--- src/rtl/uart_rx_if.sv ---
// Parallel-side bundle of uart_rx: serial pin plus received-word outputs.
interface uart_rx_if #(
  parameter int unsigned DATA_BITS = 8
);
  logic                 rx_serial_in;
  logic [DATA_BITS-1:0] rx_data_out;
  logic                 rx_valid_out;
  logic                 rx_busy_out;
  logic                 rx_frame_err_out;

  modport master (
    input  rx_serial_in,
    output rx_data_out,
    output rx_valid_out,
    output rx_busy_out,
    output rx_frame_err_out
  );

  modport slave (
    output rx_serial_in,
    input  rx_data_out,
    input  rx_valid_out,
    input  rx_busy_out,
    input  rx_frame_err_out
  );
endinterface

--- src/rtl/uart_rx.sv ---
// Oversampling UART receiver (start, DATA_BITS LSB-first, one stop bit).
// Define UART_RX_MAJORITY_EN for 2-of-3 majority sampling around each bit centre.
module uart_rx #(
  parameter int unsigned CLK_DIV      = 4,
  parameter int unsigned OVERSAMPLING = 8,
  parameter int unsigned DATA_BITS    = 8
) (
  input  logic      sysclk_in,
  input  logic      nrst_in,
  uart_rx_if.master rx
);

  localparam int unsigned PW = (CLK_DIV > 1) ? $clog2(CLK_DIV) : 1;
  localparam int unsigned TW = $clog2(OVERSAMPLING);
  localparam int unsigned BW = $clog2(DATA_BITS + 1);

  localparam logic [2:0] S_IDLE  = 3'd0;
  localparam logic [2:0] S_START = 3'd1;
  localparam logic [2:0] S_DATA  = 3'd2;
  localparam logic [2:0] S_STOP  = 3'd3;
  localparam logic [2:0] S_WAIT  = 3'd4;

  logic                 sync1;
  logic                 rxs;
  logic                 rxs_prev;
  logic [1:0]           fill;
  logic                 fall;
  logic [PW-1:0]        pre;
  logic                 tick;
  logic [TW-1:0]        tick_cnt;
  logic                 tick_last;
  logic [BW-1:0]        bit_idx;
  logic [DATA_BITS-1:0] shift;
  logic [DATA_BITS-1:0] shift_nx;
  logic [DATA_BITS-1:0] data;
  logic                 valid;
  logic                 ferr;
  logic [2:0]           state;
  logic                 sample;

  // fill marks when the synchronizer holds real line values, so a line that is
  // already low when reset releases never looks like a falling edge.
  always_ff @(posedge sysclk_in or negedge nrst_in) begin
    if (!nrst_in) begin
      sync1    <= 1'b1;
      rxs      <= 1'b1;
      fill     <= '0;
      rxs_prev <= 1'b0;
    end else begin
      sync1    <= rx.rx_serial_in;
      rxs      <= sync1;
      fill     <= {fill[0], 1'b1};
      rxs_prev <= fill[1] & rxs;
    end
  end

  assign fall      = rxs_prev & ~rxs;
  assign tick      = (pre == PW'(CLK_DIV - 1));
  assign tick_last = (tick_cnt == TW'(OVERSAMPLING - 1));

`ifdef UART_RX_MAJORITY_EN
  // Decision one tick past centre; the counter restarts there, so later bits
  // inherit the same one-tick offset without further adjustment.
  localparam int unsigned START_AT = OVERSAMPLING / 2;
  logic [1:0] win;

  always_ff @(posedge sysclk_in or negedge nrst_in) begin
    if (!nrst_in) begin
      win <= '1;
    end else if (tick) begin
      win <= {win[0], rxs};
    end
  end

  assign sample = (win[1] & win[0]) | (win[1] & rxs) | (win[0] & rxs);
`else
  localparam int unsigned START_AT = OVERSAMPLING / 2 - 1;
  assign sample = rxs;
`endif

  generate
    if (DATA_BITS > 1) begin : g_shift
      assign shift_nx = {sample, shift[DATA_BITS-1:1]};
    end else begin : g_shift1
      assign shift_nx = sample;
    end
  endgenerate

  always_ff @(posedge sysclk_in or negedge nrst_in) begin
    if (!nrst_in) begin
      pre      <= '0;
      tick_cnt <= '0;
      bit_idx  <= '0;
      shift    <= '0;
      data     <= '0;
      valid    <= 1'b0;
      ferr     <= 1'b0;
      state    <= S_IDLE;
    end else begin
      valid <= 1'b0;
      ferr  <= 1'b0;
      pre   <= tick ? '0 : pre + PW'(1);
      if (tick) begin
        tick_cnt <= tick_last ? '0 : tick_cnt + TW'(1);
      end

      case (state)
        S_IDLE: begin
          if (fall) begin
            pre      <= '0;
            tick_cnt <= '0;
            state    <= S_START;
          end
        end
        S_START: begin
          if (tick && tick_cnt == TW'(START_AT)) begin
            if (!sample) begin
              tick_cnt <= '0;
              bit_idx  <= '0;
              state    <= S_DATA;
            end else begin
              state <= S_IDLE;
            end
          end
        end
        S_DATA: begin
          if (tick && tick_last) begin
            shift   <= shift_nx;
            bit_idx <= bit_idx + BW'(1);
            if (bit_idx == BW'(DATA_BITS - 1)) begin
              state <= S_STOP;
            end
          end
        end
        S_STOP: begin
          if (tick && tick_last) begin
            if (sample) begin
              data  <= shift;
              valid <= 1'b1;
              state <= S_IDLE;
            end else begin
              ferr  <= 1'b1;
              state <= S_WAIT;
            end
          end
        end
        S_WAIT: begin
          if (tick && rxs) begin
            state <= S_IDLE;
          end
        end
        default: state <= S_IDLE;
      endcase
    end
  end

  assign rx.rx_data_out      = data;
  assign rx.rx_valid_out     = valid;
  assign rx.rx_frame_err_out = ferr;
  assign rx.rx_busy_out      = (state != S_IDLE);

endmodule

--- src/flat_wrapper.sv ---
// flat-port wrapper written by rule: the top's interface ports become plain ports
module uart_rx_flat 
#(
  parameter int unsigned CLK_DIV      = 4,
  parameter int unsigned OVERSAMPLING = 8,
  parameter int unsigned DATA_BITS    = 8
)
  (sysclk_in, nrst_in, rx_rx_serial_in, rx_rx_data_out, rx_rx_valid_out, rx_rx_busy_out, rx_rx_frame_err_out);
  uart_rx_if #(.DATA_BITS(DATA_BITS)) rx_i ();
  input  logic sysclk_in;
  input  logic nrst_in;
  input wire logic [$bits(rx_i.rx_serial_in)-1:0] rx_rx_serial_in;
  output wire logic [$bits(rx_i.rx_data_out)-1:0] rx_rx_data_out;
  output wire logic [$bits(rx_i.rx_valid_out)-1:0] rx_rx_valid_out;
  output wire logic [$bits(rx_i.rx_busy_out)-1:0] rx_rx_busy_out;
  output wire logic [$bits(rx_i.rx_frame_err_out)-1:0] rx_rx_frame_err_out;
  assign rx_i.rx_serial_in = rx_rx_serial_in;
  assign rx_rx_data_out = rx_i.rx_data_out;
  assign rx_rx_valid_out = rx_i.rx_valid_out;
  assign rx_rx_busy_out = rx_i.rx_busy_out;
  assign rx_rx_frame_err_out = rx_i.rx_frame_err_out;
  uart_rx #(.CLK_DIV(CLK_DIV), .OVERSAMPLING(OVERSAMPLING), .DATA_BITS(DATA_BITS)) u_core (.sysclk_in(sysclk_in), .nrst_in(nrst_in), .rx(rx_i));
endmodule
--- config.mk ---
export PLATFORM = ihp-sg13g2
export DESIGN_NAME = uart_rx_flat
export DESIGN_NICKNAME = d
export VERILOG_FILES = /design/src/rtl/uart_rx_if.sv /design/src/rtl/uart_rx.sv /design/src/flat_wrapper.sv
export SDC_FILE = /design/constraint.sdc
export NUM_CORES = 1
export LEC_CHECK = 0
export ABC_AREA = 1
export ABC_CLOCK_PERIOD_IN_PS = 1070
export BUFFER_PORTS_ARGS = -buffer_cell sg13g2_buf_4
export CAP_MARGIN = 20
export CORE_UTILIZATION = 59
export CTS_BUF_LIST = sg13g2_buf_8
export CTS_CLUSTER_SIZE = 4
export DETAILED_ROUTE_END_ITERATION = 12
export GPL_ROUTABILITY_DRIVEN = 0
export PLACE_DENSITY_LB_ADDON = 0.05
export SYNTH_ARGS = -nofsm -noshare
export SYNTH_HDL_FRONTEND = slang
export SYNTH_SLANG_ARGS = --single-unit
--- constraint.sdc ---
create_clock -name sysclk_in -period 1.07 [get_ports sysclk_in]
set_input_delay 0.0535 -clock sysclk_in [delete_from_list [all_inputs] [get_ports sysclk_in]]
set_output_delay 0.0535 -clock sysclk_in [all_outputs]
set_load 0.03 [all_outputs]
==> results.ini, run 1 <==
[outcome]
outcome = complete, no violations

[global_routing]
grt_use_total_pct = 6.150
antenna_found_initial = 0
grt_max_degree = 9
overflow = 0
grt_pass1_wl_um = 7128
grt_pass1_vias = 1184

[hold_path]
hp-class = primary input to flip-flop
hold_depth = 2

[timing]
max_slew_margin_pct = 91.70
fin_crit_sh_pct = 93.12
setup_violations = 0
max_clock_freq_mhz = 1004
fin_hold_ws_ns = 0.008851
fin_skew_ns = 0.003571
hold_viol = 0
worstMarginPinSlew_ns = 0.2081
drv_slew = 0
drv_fanout = 0
fin_crit_ns = 0.9964
tns_ns = 0
worst_slack_ns = 0.07359

[drt]
ant_nets = 0
drt_iter0_markers = 54
first_pass_iters = 4
vias = 1206
viasPerCell = 5.798
wl_metal2_um = 2270
metal4WireLength_um = 118
dr_wl_metal3_um = 1724
wl_per_cell_um = 19.77
route.detailed.drc = 0
highest_layer = Metal4
routed_wirelength_um = 4113

[pwr]
power_mw = 3.890
power-per-cell-area_nw_per_um2 = 1170
power.leakage_nw = 89.36
ir_drop_mv = 20.00

[clock_network]
cts_inserted_buffers = 9
cts_tree = built
clock_sinks = 35
clock_latency_ns = 0.17
htreeDepth = 3
path_clk_slew_ns = 0.03
root_buffer = buf_8
hold_buffers = 0
cts_buffer_depth = 2

[floorplan]
die-area_um2 = 10760
nWellTaps = 0
io_pins = 14
die_h_um = 103.7
chipWidth_um = 103.7
core_area_um2 = 4380
row_count = 17
start_util_pct = 63.63

[final_layout]
final_cell_mix = nand2_1, dfrbpq_1, inv_1, o21ai_1, buf_4
syn_to_final_growth_pct = 19.27
drive_gt1_share_pct = 20.19
nNetsFinal = 208
diodes = 0
layout.cells.most_common = nand2_1
design_area_um2 = 3324

[yosys]
ys_seq_area_share_pct = 61.52
yosys.area.top_type_share_pct = 61.52
syn_inst = 166
avgSynthCellArea_um2 = 16.79
syn_area_um2 = 2787
synth-seq-cells = 35
synth_warnings = 1
synth_cell_types = 19
synth_top_area_cell = dfrbpq_1
synth_area_leaders = dfrbpq_1, nand2_1, o21ai_1
syn_nets = 169

[placement]
place_ws_ns = 0.03505
place_hpwl_um = 3174
placed_area_um2 = 3046
io_buffer_count = 13

[critical_path]
start_kind = flip-flop
crit_path_max_fanout = 7
end_kind = flip-flop
crit_type = flip-flop to flip-flop
worst-endpoint-required_ns = 1.10
worst_ep_arrival_time_ns = 1.03
rr_worst_depth = 5

[job]
cap_violations = 0

area by class of cell:
type / instances / area [um2]
clock buffer: 9 / 212.3
clock inverter: 5 / 27.22
fill: 189 / 1056
inverter: 19 / 105.2
multi-input combinational: 108 / 923.5
sequential: 35 / 1715
tie: 1 / 7.258
timing repair buffer: 31 / 333.9
layer usage:
| metal | global-route usage (%) | up-vias |
|---|---|---|
| Metal1 | - | 637 |
| Metal2 | 16.85 | 537 |
| Metal3 | 8.824 | 32 |
| Metal4 | 0 | 0 |
| Metal5 | 0 | - |
report_power, final:
group	switching [mW]	internal, mW	total (mW)
clock	0.355	0.630	0.985
sequential	0.118	2.07	2.19
combinational	0.441	0.272	0.714
cells in the mapped netlist:
library cell,number
nand2_1,42
dfrbpq_1,35
inv_1,19
o21ai_1,18
nor2_1,16
nand2_2,6
a21oi_1,5
nand3_1,5
nor3_1,5
nor2b_1,4
a21oi_2,2
buf_4,2
and2_1,1
buf_8,1
nand2b_1,1
nand3b_1,1
nor2_2,1
nor3_2,1
tiehi,1
sequential cells by signal, summed over array words and instances, names as in the netlist:
signal and count:
u_core.bit_idx 4, u_core.fill 2, u_core.pre 2, u_core.rx.rx_data_out 8, u_core.rx.rx_frame_err_out 1, u_core.rx.rx_valid_out 1
u_core.rxs 1, u_core.rxs_prev 1, u_core.shift 8, u_core.state 3, u_core.sync1 1, u_core.tick_cnt 3
through the flow:
step	util, %	cells
2_1_floorplan	-	166
3_3_place_gp	69.55	193
3_5_place_dp	69.55	193
4_1_cts	75.02	207
5_1_grt	75.89	208
6_report	75.89	208
cells by family (layout without fill, tap and decap cells):
logic type             Yosys count  in the layout  synth area share [%]
AO/OA/AOI/OAI                   25             25                 8.529
other                            1              1                0.2604
AND/OR/NAND/NOR                 83             83                 24.09
flip-flops                      35             35                 61.52
buffers and inverters           22             64                 5.599
final timing paths:
kind,from,endpoint,slack [ns]
worst max register to register,u_core.tick_cnt[0],u_core.rx.rx_data_out[6],0.07
worst max-delay path,u_core.tick_cnt[0],u_core.rx.rx_data_out[6],0.07
max in group asynchronous,nrst_in,u_core.tick_cnt[1],0.71
worst min register to register,u_core.sync1,u_core.rxs,0.19
min in group asynchronous,nrst_in,u_core.shift[3],0.18
worst min-delay path,rx_rx_serial_in,u_core.sync1,0.009
what timing repair did:
item | CTS | global route
resized for setup | 0 | 11
endpoints found under the hold margin | 0 | 0
setup buffers | 0 | 1
endpoints found under the setup margin | 0 | 20
critical path, stage by stage, from the launching register on:
cell      delay (ns)
dfrbpq_1        0.22
nand2_2         0.08
nor3_2          0.15
nand3b_1        0.17
buf_2           0.15
o21ai_1         0.09
No activity file was read; power rests on OpenSTA's default activity.
==> run 2: changes to the inputs <==
ABC_AREA = unset   (was 1)
ABC_CLOCK_PERIOD_IN_PS = 1000   (was 1070)
SLEW_MARGIN = 15   (was unset)
clock period = 1 ns   (was 1.07 ns; I/O delays follow)
==> run 2 against run 1 <==
Compared with the run above:
- the flow now finishes with violations (setup timing)
- sequential share of layout area grew 0.58 points
- sequential power is essentially flat
- hold slack is essentially flat
- flip-flop and latch count did not move
- clock-buffer cell count unchanged
- combinational power shrank 19%
- clock skew rose by 0.0015 ns
- largest cell class unchanged
- highest routed layer unchanged
==> results.ini, run 2 <==
[timing]
max_slew_margin_pct = 91.45  ; was 91.70%
fin_crit_ns = 1.029  ; was 0.9964 ns
drv_fanout = 0  ; unchanged
hold_viol = 0  ; unchanged
rsz0062_at_grt = yes
fin_crit_sh_pct = 102.9  ; was 93.12%
tns_ns = -0.1595  ; was 0 ns
fin_skew_ns = 0.005076  ; was 0.003571 ns
worstMarginPinSlew_ns = 0.2144  ; was 0.2081 ns
worst_slack_ns = -0.02868  ; was 0.07359 ns
drv_slew = 0  ; unchanged
max_clock_freq_mhz = 972.1  ; was 1004 MHz
setup_violations = 12  ; was 0

[floorplan]
io_pins = 14  ; unchanged
die_h_um = 102.7  ; was 103.7 um
chipWidth_um = 102.7  ; was 103.7 um
nWellTaps = 0  ; unchanged
row_count = 17  ; unchanged
start_util_pct = 62.65  ; was 63.63%
die-area_um2 = 10550  ; was 10760 um2
core_area_um2 = 4318  ; was 4380 um2

[yosys]
synth_cell_types = 26  ; was 19
synth_area_leaders = dfrbpq_1, mux2_1, nor2_1  ; was dfrbpq_1, nand2_1, o21ai_1
avgSynthCellArea_um2 = 21.47  ; was 16.79 um2
synth-seq-cells = 35  ; unchanged
syn_area_um2 = 2705  ; was 2787 um2
syn_nets = 129  ; was 169
ys_seq_area_share_pct = 63.38  ; was 61.52%
synth_top_area_cell = dfrbpq_1  ; unchanged
yosys.area.top_type_share_pct = 63.38  ; was 61.52%
synth_warnings = 1  ; unchanged
synth_ff_type = dfrbpq_1  ; unchanged
synth.most_common_cell = dfrbpq_1  ; was nand2_1
synth.top_cells.by_count = dfrbpq_1, nor2_1, mux2_1  ; was nand2_1, dfrbpq_1, inv_1
syn_inst = 126  ; was 166

[hold_path]
hp-class = primary input to flip-flop  ; unchanged
hp-start = rx_rx_serial_in  ; unchanged

[final_layout]
layout.cells.most_common = dfrbpq_1  ; was nand2_1
diodes = 0  ; unchanged
syn_to_final_growth_pct = 22.27  ; was 19.27%
final_cell_mix = dfrbpq_1, nor2_1, buf_1, mux2_1, buf_4  ; was nand2_1, dfrbpq_1, inv_1, o21ai_1, buf_4
drive_gt1_share_pct = 23.16  ; was 20.19%
nFillCells = 160  ; was 189
nNetsFinal = 175  ; was 208

[outcome]
outcome = finished with violations  ; was complete, no violations
violations = setup timing

[clock_network]
cts_tree = built  ; unchanged
clock_latency_ns = 0.17  ; about the same
cts_buffer_depth = 2  ; unchanged
root_buffer = buf_8  ; unchanged
path_clk_slew_ns = 0.03  ; about the same
cts_inserted_buffers = 9  ; unchanged
hold_buffers = 0  ; unchanged
htreeDepth = 3  ; unchanged
clock_sinks = 35  ; unchanged

[global_routing]
grt_pass1_wl_um = 6616  ; was 7128 um
antenna_found_initial = 0  ; unchanged
grt_max_degree = 9  ; unchanged
overflow = 0  ; unchanged
grt_use_total_pct = 5.807  ; was 6.150%
grt_pass1_vias = 1100  ; was 1184

[critical_path]
start_kind = flip-flop  ; unchanged
worst_ep_arrival_time_ns = 1.07  ; was 1.03 ns
r2r-end = u_core.rx.rx_data_out[7]  ; was u_core.rx.rx_data_out[6]
rr_worst_depth = 5  ; unchanged
worst-endpoint-required_ns = 1.05  ; was 1.10 ns
cp-startpoint = u_core.tick_cnt[0]  ; unchanged
endpoint = u_core.rx.rx_data_out[7]  ; was u_core.rx.rx_data_out[6]
crit_path_max_fanout = 5  ; was 7
end_kind = flip-flop  ; unchanged
crit_type = flip-flop to flip-flop  ; unchanged
reg2reg_from = u_core.tick_cnt[0]  ; unchanged
r2r_slack_ns = -0.03  ; was 0.07 ns

[drt]
route.detailed.drc = 0  ; unchanged
drt_iter0_markers = 71  ; was 54
wl_per_cell_um = 22.65  ; was 19.77 um
vias = 1037  ; was 1206
first_pass_iters = 4  ; unchanged
ant_nets = 0  ; unchanged
viasPerCell = 5.859  ; was 5.798
routed_wirelength_um = 4009  ; was 4113 um

[pwr]
ir_drop_mv = 10.45  ; was 20.00 mV
power.leakage_nw = 90.27  ; was 89.36 nW
power-per-cell-area_nw_per_um2 = 1166  ; was 1170 nW/um2
power_mw = 3.856  ; was 3.890 mW

[placement]
place_hpwl_um = 2966  ; was 3174 um
io_buffer_count = 13  ; unchanged

[job]
cap_violations = 0  ; unchanged

run 2: cell count changes after synthesis, moves of 3 or more:
cell,delta
nand2_1,-36
mux2_1,+15
inv_1,-14
nand2b_1,+3
nand2_2,-6
o21ai_1,-12
run 2: how the worst min path moves through the flow:
stage	endpoint	slack, ns	depth (start not counted)
2_1_floorplan	u_core.sync1	0.10	1
3_3_place_gp	u_core.sync1	0.17	2
3_5_place_dp	u_core.sync1	0.18	2
4_1_cts	u_core.sync1	0.005	2
5_1_grt	u_core.sync1	0.0009	2
6_report	u_core.sync1	0.009	2
run 2: critical path: stages (launching register included):
cell and delay, ns:
dfrbpq_2 0.20, nand3_1 0.10, or3_1 0.17, nor3_2 0.12
buf_2 0.14, mux2_1 0.17
run 2: what timing repair did:
item                       in CTS  in global routing
setup endpoints to repair      15                 22
pin swaps                       3                  0
setup buffers                   4                  2
resized for setup               4                  2
run 2: area by class of cell:
| cell class | count | area (um2) | area share [%] |
|---|---|---|---|
| Clock inverter | 7 | 38.10 | 1.152 |
| Sequential cell | 35 | 1725 | 52.17 |
| Inverter | 5 | 27.22 | 0.8228 |
| Timing Repair Buffer | 38 | 391.9 | 11.85 |
| Tie cell | 1 | 7.258 | 0.2194 |
| Clock buffer | 9 | 212.3 | 6.418 |
| Multi-Input combinational cell | 82 | 905.4 | 27.37 |
run 2: report_power, final:
group          internal [mW]  switching, mW  total [mW]
clock network          0.680          0.385        1.06
registers               2.13         0.0830        2.21
logic                  0.249          0.331       0.580
total                   3.06          0.799        3.86
run 2: cells by family (layout without fill, tap and decap cells):
logic type	Yosys count	in the layout	share of synthesized area, %
and+or+nand+nor	52	52	17.51
DFF	35	35	63.38
muxes	15	15	10.06
AOI/OAI and AO/OA	12	12	4.156
buffers and inverters	8	59	3.018
xor gates and xnor gates	3	3	1.610
other	1	1	0.2683
run 2: stage by stage:
step / util (%) / instance area (um2) / cells / setup slack [ns] / hold WS, ns
after floorplan: - / 2711 / 126 / 0.0009525 / 0.1008
after global placement: 69.45 / 2999 / 155 / -0.01286 / 0.1738
after detailed placement: 69.45 / 2999 / 155 / -0.01778 / 0.1803
after CTS: 76.13 / 3288 / 175 / -0.007773 / 0.005094
after global routing: 76.60 / 3308 / 177 / -0.09932 / 0.0009118
final: 76.60 / 3308 / 177 / -0.02868 / 0.008513
run 2: metal layers:
| layer | wire length [um] | share of wire, % | GRT usage [%] | up-vias |
|---|---|---|---|---|
| Metal5 | 0 | 0 | 0 | - |
| Metal4 | 45 | 1.1 | 0 | 0 |
| Metal3 | 1675 | 42 | 8.390 | 11 |
| Metal2 | 2289 | 57 | 15.87 | 469 |
| Metal1 | - | - | - | 557 |
==> run 3: changes to the inputs <==
CORE_UTILIZATION = 50   (was 59)
==> run 3 against run 2 <==
Compared with the run above:
- via count is 2.5% higher
- final area is 3.7% higher
- fmax is 0.23% lower
- the flow still finishes with violations (setup timing)
==> results.ini, run 3 (synthesized netlist as in run 2, its figures left out) <==
[outcome]
outcome = finished with violations  ; unchanged
violations = setup timing  ; unchanged

[critical_path]
rr_worst_depth = 5  ; unchanged
reg2reg_from = u_core.pre[0]  ; was u_core.tick_cnt[0]
crit_type = flip-flop to flip-flop  ; unchanged
worst_ep_arrival_time_ns = 1.08  ; was 1.07 ns
r2r-end = u_core.rx.rx_data_out[7]  ; unchanged
start_kind = flip-flop  ; unchanged
worst-endpoint-required_ns = 1.05  ; about the same
crit_path_max_fanout = 5  ; unchanged
end_kind = flip-flop  ; unchanged
r2r_slack_ns = -0.03  ; about the same

[floorplan]
io_pins = 14  ; unchanged
die-area_um2 = 11780  ; was 10550 um2
die_h_um = 108.6  ; was 102.7 um
core_area_um2 = 5240  ; was 4318 um2
chipWidth_um = 108.6  ; was 102.7 um
row_count = 19  ; was 17
nWellTaps = 0  ; unchanged
start_util_pct = 51.63  ; was 62.65%

[clock_network]
path_clk_slew_ns = 0.03  ; about the same
root_buffer = buf_8  ; unchanged
htreeDepth = 3  ; unchanged
clock_latency_ns = 0.17  ; about the same
cts_buffer_depth = 2  ; unchanged
cts_tree = built  ; unchanged
cts_inserted_buffers = 9  ; unchanged
clock_sinks = 35  ; unchanged

[final_layout]
nNetsFinal = 185  ; was 175
syn_to_final_growth_pct = 26.76  ; was 22.27%
fin_util_pct = 65.44  ; was 76.60%
layout.cells.most_common = dfrbpq_1  ; unchanged
diodes = 0  ; unchanged
drive_gt1_share_pct = 24.06  ; was 23.16%
final_cell_mix = dfrbpq_1, buf_1, mux2_1, nor2_1, buf_4  ; was dfrbpq_1, nor2_1, buf_1, mux2_1, buf_4

[drt]
ant_nets = 0  ; unchanged
viasPerCell = 5.684  ; was 5.859
wl_per_cell_um = 21.42  ; was 22.65 um
drt_iter0_markers = 65  ; was 71
route.detailed.drc = 0  ; unchanged
first_pass_iters = 4  ; unchanged
routed_wirelength_um = 4005  ; was 4009 um
vias = 1063  ; was 1037

[placement]
place_ws_ns = -0.03518  ; was -0.01778 ns
place_hpwl_um = 2867  ; was 2966 um
io_buffer_count = 13  ; unchanged

[timing]
drv_fanout = 0  ; unchanged
setup_violations = 8  ; was 12
rsz0062_at_grt = yes  ; unchanged
fin_crit_sh_pct = 103.1  ; was 102.9%
fin_hold_ws_ns = 0.08820  ; was 0.008513 ns
hold_viol = 0  ; unchanged
max_clock_freq_mhz = 969.9  ; was 972.1 MHz
drv_slew = 0  ; unchanged
fin_skew_ns = 0.003923  ; was 0.005076 ns
tns_ns = -0.1941  ; was -0.1595 ns
fin_crit_ns = 1.031  ; was 1.029 ns
worstMarginPinSlew_ns = 0.2240  ; was 0.2144 ns
worst_slack_ns = -0.03102  ; was -0.02868 ns
max_slew_margin_pct = 91.07  ; was 91.45%

[global_routing]
grt_pass1_vias = 1109  ; was 1100
grt_max_degree = 9  ; unchanged
grt_use_total_pct = 5.220  ; was 5.807%
grt_pass1_wl_um = 6537  ; was 6616 um
antenna_found_initial = 0  ; unchanged
overflow = 0  ; unchanged

[pwr]
power.leakage_nw = 136.7  ; was 90.27 nW
p_int_mw = 3.054  ; was 3.058 mW
p_sw_mw = 0.7683  ; was 0.7986 mW
power-per-cell-area_nw_per_um2 = 1115  ; was 1166 nW/um2
ir_drop_mv = 6.817  ; was 10.45 mV
combPwrFrac_pct = 14.9  ; was 15.0%
power_frac_seq_pct = 56.9  ; was 57.3%
clockPowerShare_pct = 28.1  ; was 27.6%
swShare_pct = 20.10  ; was 20.71%

[job]
cap_violations = 0  ; unchanged

[hold_path]
hp-class = primary input to asynchronous set/reset pin  ; was primary input to flip-flop

==> run 3: cell count changes in the layout (fill, tap and decap cells not counted), sizes merged <==
cell,change
dlygate4sd3,+1
buf,+9
==> run 3: area by class of cell <==
class | instances | area (um2)
clock buffers | 9 | 212.3
clock inverters | 7 | 38.10
fillers | 254 | 1811
inverters | 5 | 27.22
multi-input cells | 82 | 921.7
flip-flops and latches | 35 | 1722
tie cells | 1 | 7.258
repair buffers | 48 | 500.8
==> run 3: worst max-delay path by stage <==
stage                       startpoint                  endpoint  slack [ns]  cells after the start
detailed placement  u_core.tick_cnt[0]           u_core.shift[7]       -0.04                      7
global route             u_core.pre[0]  u_core.rx.rx_data_out[3]       -0.09                      5
CTS                      u_core.pre[0]  u_core.rx.rx_data_out[1]       -0.01                      5
finish                   u_core.pre[0]  u_core.rx.rx_data_out[7]       -0.03                      5
global placement       u_core.state[2]  u_core.rx.rx_data_out[6]      -0.004                      5
floorplan                u_core.pre[1]  u_core.rx.rx_data_out[0]       0.001                      5
==> run 3: per-layer routing <==
metal	routed length, um	track usage [%]	vias up	share of wire [%]
Metal1	-	-	579	-
Metal2	2251	14.23	470	56
Metal3	1668	7.578	14	42
Metal4	85	0	0	2.1
Metal5	0	0	-	0
==> run 3: critical path, cell delays in order, from the launching register on <==
cell,delay (ns)
dfrbpq_2,0.19
nand3_1,0.12
or3_1,0.19
nor3_2,0.11
buf_2,0.14
mux2_1,0.17
==> run 3: timing repair <==
action / CTS / global route
setup buffers: 5 / 3
endpoints found under the setup margin: 13 / 26
pin swaps: 3 / 4
hold buffers: 1 / 0
gates resized for setup: 0 / 14
endpoints found under the hold margin: 1 / 0
==> run 3: power by group through the flow <==
stage	logic, mW	clock network (mW)	registers (mW)
after global placement	0.485	0	2.17
after global routing	0.635	1.16	2.19
after detailed placement	0.500	0	2.18
after floorplan	0.308	0	2.22
final	0.571	1.08	2.18
after CTS	0.529	1.09	2.16
==> run 3: per-stage QoR <==
step           area, um2  cells  power (mW)
2_1_floorplan       2711    126       2.531
3_3_place_gp        3054    162       2.659
3_5_place_dp        3054    162       2.678
4_1_cts             3357    184       3.785
5_1_grt             3429    187       3.980
6_report            3429    187       3.823
